## config.mk

```make
export PLATFORM = ihp-sg13g2
export DESIGN_NAME = mat_loader
export DESIGN_NICKNAME = d
export VERILOG_FILES = /design/src/rtl/mat_loader_pkg.sv /design/src/rtl/mat_loader.sv
export SDC_FILE = /design/constraint.sdc
export NUM_CORES = 2
export LEC_CHECK = 0
export BUFFER_PORTS_ARGS = -buffer_cell sg13g2_buf_2
export CAP_MARGIN = 20
export CORE_MARGIN = 20
export CORE_UTILIZATION = 50
export CTS_CLUSTER_DIAMETER = 200
export DETAILED_ROUTE_END_ITERATION = 6
export PLACE_DENSITY_LB_ADDON = 0.25
export SYNTH_ARGS = -nofsm -noshare
export SYNTH_HDL_FRONTEND = slang
export SYNTH_SLANG_ARGS = --single-unit
```

## constraint.sdc

```tcl
create_clock -name clk -period 22.9 [get_ports clk]
set_input_delay 2.29 -clock clk [delete_from_list [all_inputs] [get_ports clk]]
set_output_delay 2.29 -clock clk [all_outputs]
set_load 0.02 [all_outputs]
```

## src/rtl/mat_loader_pkg.sv

```systemverilog
// ============================================================================
// Module  : mat_loader_pkg
// Purpose : Shared definitions for the matrix loader. This package holds the
//           loader state enum, the default element and matrix widths, and the
//           helper functions that derive widths from the float format.
// Revision: 1.0 - initial release
// ============================================================================
`default_nettype none

`ifndef FLOAT_WIDTH
`define FLOAT_WIDTH 32
`endif

`ifndef MAT_WIDTH
`define MAT_WIDTH 512
`endif

package mat_loader_pkg;

  // Loader phases: filling A, filling B, holding a complete pair
  typedef enum logic [1:0] {
    LOAD_A = 2'd0,
    LOAD_B = 2'd1,
    FULL   = 2'd2
  } mat_state_t;

  // Default-configuration widths (4x4 matrices of single-precision floats)
  localparam int FW     = `FLOAT_WIDTH;
  localparam int MAT1_W = `MAT_WIDTH;
  localparam int MAT2_W = `MAT_WIDTH;

  // Width of one element: sign + exponent + mantissa
  function automatic int elem_width(input int exp_w, input int man_w);
    return 1 + exp_w + man_w;
  endfunction

  // Width of a flattened rows x cols matrix of fw-bit elements
  function automatic int mat_width(input int rows, input int cols, input int fw);
    return rows * cols * fw;
  endfunction

endpackage

`default_nettype wire

```

## src/rtl/mat_loader.sv

```systemverilog
// ============================================================================
// Module  : mat_loader
// Purpose : Streams float words row-major into matrix A (I x J) and then
//           matrix B (J x K), and presents the pair to a downstream multiplier
//           through a valid/ready handshake.
// Options : MAT_LOADER_NAN_FLAG_EN adds the sticky nan_seen output.
// Revision: 1.0 - initial release
// ============================================================================
`default_nettype none

module mat_loader
  import mat_loader_pkg::*;
#(
  parameter int I         = 4,
  parameter int J         = 4,
  parameter int K         = 4,
  parameter int EXP_WIDTH = 8,
  parameter int MAN_WIDTH = 23
) (
  input  logic                                       clk,
  input  logic                                       rst,
  input  logic                                       clear,
  input  logic [EXP_WIDTH+MAN_WIDTH:0]               in_data,
  input  logic                                       in_valid,
  output logic                                       in_ready,
  output logic [I*J*(EXP_WIDTH+MAN_WIDTH+1)-1:0]     mat1,
  output logic [J*K*(EXP_WIDTH+MAN_WIDTH+1)-1:0]     mat2,
  output logic                                       out_valid,
  input  logic                                       out_ready,
  output logic                                       busy
`ifdef MAT_LOADER_NAN_FLAG_EN
  ,
  output logic                                       nan_seen
`endif
);

  localparam int c_fw     = elem_width(EXP_WIDTH, MAN_WIDTH);
  localparam int c_mat1_w = mat_width(I, J, c_fw);
  localparam int c_mat2_w = mat_width(J, K, c_fw);
  localparam int c_max    = (I * J > J * K) ? I * J : J * K;
  localparam int c_cw     = (c_max > 1) ? $clog2(c_max) : 1;

  localparam logic [c_cw-1:0] c_last_a = c_cw'(I * J - 1);
  localparam logic [c_cw-1:0] c_last_b = c_cw'(J * K - 1);
  localparam logic [c_cw-1:0] c_one    = c_cw'(1);

  mat_state_t          r_state;
  logic [c_cw-1:0]     r_count;
  logic [c_mat1_w-1:0] r_mat1;
  logic [c_mat2_w-1:0] r_mat2;
  logic                r_in_ready;
  logic                r_out_valid;
  logic                r_busy;

  logic w_accept;
  logic w_handshake;

  // in_ready is only high in the load states, so it alone qualifies a word
  assign w_accept    = in_valid && r_in_ready;
  assign w_handshake = r_out_valid && out_ready;

  assign in_ready  = r_in_ready;
  assign out_valid = r_out_valid;
  assign busy      = r_busy;
  assign mat1      = r_mat1;
  assign mat2      = r_mat2;

  // Loader FSM: one shared element counter, registered handshake outputs
  always_ff @(posedge clk or posedge rst) begin
    if (rst) begin
      r_state     <= LOAD_A;
      r_count     <= '0;
      r_mat1      <= '0;
      r_mat2      <= '0;
      r_in_ready  <= 1'b1;
      r_out_valid <= 1'b0;
      r_busy      <= 1'b0;
    end else if (clear) begin
      // Restart loading; buffers keep whatever they held
      r_state     <= LOAD_A;
      r_count     <= '0;
      r_in_ready  <= 1'b1;
      r_out_valid <= 1'b0;
      r_busy      <= 1'b0;
    end else begin
      case (r_state)
        LOAD_A: begin
          if (w_accept) begin
            r_mat1[int'(r_count)*c_fw +: c_fw] <= in_data;
            r_busy <= 1'b1;
            if (r_count == c_last_a) begin
              r_state <= LOAD_B;
              r_count <= '0;
            end else begin
              r_count <= r_count + c_one;
            end
          end
        end
        LOAD_B: begin
          if (w_accept) begin
            r_mat2[int'(r_count)*c_fw +: c_fw] <= in_data;
            if (r_count == c_last_b) begin
              r_state     <= FULL;
              r_count     <= '0;
              r_in_ready  <= 1'b0;
              r_out_valid <= 1'b1;
            end else begin
              r_count <= r_count + c_one;
            end
          end
        end
        FULL: begin
          if (w_handshake) begin
            r_state     <= LOAD_A;
            r_count     <= '0;
            r_in_ready  <= 1'b1;
            r_out_valid <= 1'b0;
            r_busy      <= 1'b0;
          end
        end
        default: begin
          r_state     <= LOAD_A;
          r_count     <= '0;
          r_in_ready  <= 1'b1;
          r_out_valid <= 1'b0;
          r_busy      <= 1'b0;
        end
      endcase
    end
  end

`ifdef MAT_LOADER_NAN_FLAG_EN
  // Quiet or signalling NaN: exponent all ones with a nonzero mantissa
  function automatic logic is_nan(input logic [c_fw-1:0] w);
    return (&w[c_fw-2 -: EXP_WIDTH]) && (|w[MAN_WIDTH-1:0]);
  endfunction

  logic r_nan;

  // Sticky NaN flag covering the pair currently being loaded or held
  always_ff @(posedge clk or posedge rst) begin
    if (rst) begin
      r_nan <= 1'b0;
    end else if (clear || w_handshake) begin
      r_nan <= 1'b0;
    end else if (w_accept && is_nan(in_data)) begin
      r_nan <= 1'b1;
    end
  end

  assign nan_seen = r_nan;
`endif

endmodule

`default_nettype wire
```

Word level (Yosys, flattened, before mapping):

Index checks and enable logic that the tools add are counted.

* word-level logic and storage cells: 60
* flip-flop bits (word level): 1033

* multiplexer cells: 27
* shifts and indexed selects: 2
* add/sub/neg operators: 2
* bitwise logic cells: 1
* equal/unequal tests: 11
* reduce and logical (&&, ||, !) cells: 10

Operators by type and width (count)
* bitwise mux 512 bit: 2
* variable shift 32 x 33 -> 512 bit (first input constant): 1
* indexed part select 32 x 33 -> 512 bit: 1
* negator 9 -> 33 bit: 1
* two-way mux 4 bit: 4
* inequality test 3 bit (second input constant): 5
* two-way mux 2 bit: 6
* two-way mux 1 bit: 10
* case mux 1 bit (3 select lines): 3
* AND reduction 3 bit: 3
* case mux 4 bit (2 select lines): 1
* case mux 2 bit (3 select lines): 1
* AND reduction 5 bit: 1
* adder 4 x 1 -> 4 bit (second input constant): 1
* == test 4 bit (second input constant): 1
* inequality test 2 bit (second input constant): 2
* AND reduction 4 bit: 1
* inequality test 3 x 1 -> 1 bit (second input constant): 1
* == test 2 x 1 -> 1 bit (second input constant): 1
* == test 2 bit (second input constant): 1
* logical AND 1 bit: 2
* logical NOT 2 bit: 1
* AND reduction 2 bit: 1
* OR reduction 2 bit: 1
* inverter 1 bit: 1

Depth between registers and ports, before layout:

* word-level depth: 5
* mapped depth: 9
* mapped depth without buffers: 4

Least setup slack after synthesis:

Ideal clock, no wire load.

* path type: input port to flip-flop
* from: input clear
* to: register r_mat1[20] (netlist: mat1[20])
* setup slack: 19673 ps
* arrival time: 3105 ps
* path buffers: 4
* stages: 8
* library setup time: 122 ps
* cell sequence: or2_1 > buf_4 > nor3_2 > buf_2 > and2_1 > buf_4 > buf_4 > mux2_1

* longest elaborated chain between the ends: 2

RTL lines
* start: declaration: RTL line mat_loader.sv:22 `input logic clear,`
* inverter 1 bit (no source line)
* AND reduction 3 bit (no source line)
* end signal: indexed assignment: RTL line mat_loader.sv:89 `r_mat1[int'(r_count)*c_fw +: c_fw] <= in_data;`
* end: declaration: RTL line mat_loader.sv:49 `logic [c_mat1_w-1:0] r_mat1;`

Every way passes these cells.
A chain may end at the register's enable or synchronous reset.

==> run_results.csv <==
group,metric,value,unit
critical_path,worst-path-max-fanout,8,
yosys,netlist_instances,2728,
cts,post_cts_resized,0,
timing,drv_fanout,1,
yosys,yosys.area.top_type_share,67.9,%
timing,min_period,4510,ps
critical_path,end_kind,"asynchronous set/reset pin",
hold_path,hp-start,"mat1[205]",
drt,wl_per_cell,49.2,um
yosys,ys_warn_count,1,
placed_design,place_congestion,0.656,
yosys,ys_seq_area_share,67.9,%
global_routing,grt_overflow,0,
critical_path,cp-start-kind,"input port",
placed_design,dp_slack,18020,ps
critical_path,timing.rr.start,"r_state[0]",
critical_path,path_class,"in -> async",
status,outcome,"finished, violations left",
timing,finalHoldViolCount,0,
timing,maxSlewViolCount,0,
critical_path,critPathMaxStageDelay,300,ps
yosys,syn_area,74500,um2
yosys,yosysMostFrequentCell,"dfrbpq_1",
die,core,147000,um2
final_layout,utilization,62.3,%
timing,setup_tns,0,ps
die,dieHeight,426,um
hold_path,hold_path_end,"mat1[205]",
critical_path,arrival,4740,ps
die,initial_core_util,50.6,%
yosys,syn_nets,2765,
cts,hold_buffers,0,
critical_path,path_cells,"buf_2 -> inv_1 -> buf_1 -> buf_1 -> buf_1 -> buf_1 -> buf_1 -> buf_1 -> buf_1 -> buf_1 -> buf_1 -> buf_1",
global_routing,grt_pass1_vias,28200,
timing,worst_slew_pin_slew,874,ps
cts,cts_tree,"done",
final_layout,area_growth,23.1,%
critical_path,crit_path_top_delay_cell,"buf_1",
flow_run,drv_cap,0,
global_routing,grt_max_degree,17,
drt,first_pass_iters,5,
die,dieWidth,426,um
cts,post-cts-setup-buffer-count,0,
timing,setup_viol,0,
power,ir_drop,0.00113,V
global_routing,antenna_found_initial,1,
yosys,synthTopCellsByCount,"dfrbpq_1 (1033), mux2_1 (834), nand2_1 (208), o21ai_1 (195), buf_1 (116)",
drt,drcViolationCount,0,
cts,cts_buffer_depth,4,
drt,vias,26200,
die,rows,101,
global_routing,grtUsageTotal,13.9,%
critical_path,required,23130,ps
placed_design,port_buffers,1063,
final_layout,layout.nets,4154,
yosys,avgSynthCellArea,27.3,um2
status,violations,"max-fanout violations",
timing,finalWorstSetupSlack,18390,ps
die,num_tap_cells,0,
final_layout,antennaDiodeCount,0,
power,powerDensity,54.4,nW/um2
power,leakage,4.25,uW
critical_path,path_common_cell,"buf_1",
die,die_area,181000,um2
die,ioPinCount,1064,
timing,rsz0062_at_grt,"no",
timing,max_slew_margin,65.1,%
drt,routed_wl,203000,um
global_routing,grt_pass1_wl,275000,um
final_layout,drive_gt1_share,31.0,%
timing,min_period_over_period,19.7,%
yosys,synth_area_leader_cell,"dfrbpq_1",
hold_path,holdPathStages,2,
timing,skew,15.4,ps
cts,numCtsBuffers,179,
yosys,ys_seq_elements,1033,
drt,dr.first_iter.drc_count,1449,
yosys,ys_types,31,
drt,vias_per_cell,6.37,
critical_path,regToRegSetupSlack,20420,ps
hold_path,hold_path_class,"reg -> reg",
drt,ant_nets,0,
yosys,synth_top_flop_cell,"dfrbpq_1",
critical_path,reg2regPathDepth,7,
cts,htreeDepth,5,
cts,clockRootBuffer,"buf_16",
timing,max_freq,222,MHz
yosys,synth.area.top_cells,"dfrbpq_1 (68%), mux2_1 (20%), o21ai_1 (2.4%)",
critical_path,rr_endpoint,"mat2[412]",
cts,path_clk_slew,20,ps
placed_design,dpl.hpwl,163000,um
cts,clock-sinks,1033,
cts,clock_latency,410,ps
==> report_power, final <==
| group | internal (uW) | total [uW] | switching (uW) |
|---|---|---|---|
| Clock | 1160 | 1720 | 558 |
| Combinational | 189 | 514 | 325 |
| Sequential | 2680 | 2750 | 76.7 |
==> layout by cell type, fill, tap and decap left out, types with 9 or more instances in the layout <==
cell type	synthesis	final
nand2_2	21	21
buf_2	49	1063
and2_1	43	43
o21ai_1	195	195
nor2_1	22	22
nand3_1	13	13
buf_1	116	446
mux2_1	834	834
inv_1	8	9
dfrbpq_1	1033	1033
buf_16	3	182
nand2_1	208	208
==> worst max-delay path: cells and delay by family <==
kind / cells / cell delay [ps]
buffers and inverters: 12 / 2440
==> per-stage QoR <==
step	power (uW)	hold slack (ps)	instance area [um2]	std cells
finish	4990	280	91700	4119
global route	5090	287	91700	4119
CTS	4980	282	91700	4119
detailed placement	3280	275	83400	3936
global placement	3280	271	83400	3936
floorplan	3190	320	74500	2728
==> registers in the layout, indices dropped and copies added, names as in the netlist <==
name,count
out_valid,1
r_state,2
mat2,512
mat1,512
busy,1
in_ready,1
r_count,4
==> routing by layer <==
| layer | global-route usage [%] | wire length (um) |
|---|---|---|
| Metal2 | 30.3 | 95400 |
| Metal4 | 0.258 | 4240 |
| Metal3 | 25.4 | 103000 |
| Metal5 | 0.0576 | 251 |
==> logic make-up (layout without fill, tap and decap cells) <==
logic type      Yosys count  in the layout  synth area share [%]
compound gates          201            201                  2.45
xor+xnor                  2              2                0.0390
buf+inv                 309           1700                  5.35
simple gates            349            349                  3.90
mux                     834            834                  20.3
flops                  1033           1033                  67.9
==> final cells by class <==
| cell class | instances | area (um2) |
|---|---|---|
| clock buffer | 182 | 8260 |
| clock inverter | 1 | 5.44 |
| fill | 6720 | 55500 |
| inverter | 8 | 43.5 |
| multi-input combinational | 1386 | 19900 |
| sequential | 1033 | 50600 |
| timing repair buffer | 1509 | 12900 |
==> worst max-delay path by stage <==
stage          from         to  slack (ps)  cells past startpoint
3_3_place_gp    rst  mat2[102]       18100                     12
6_report        rst  mat2[102]       18390                     12
4_1_cts         rst  mat1[387]       18490                     12
2_1_floorplan   rst       busy        3110                      1
3_5_place_dp    rst  mat2[102]       18020                     12
5_1_grt         rst  mat1[387]       18300                     12
Power figures use the tool's default switching activity.
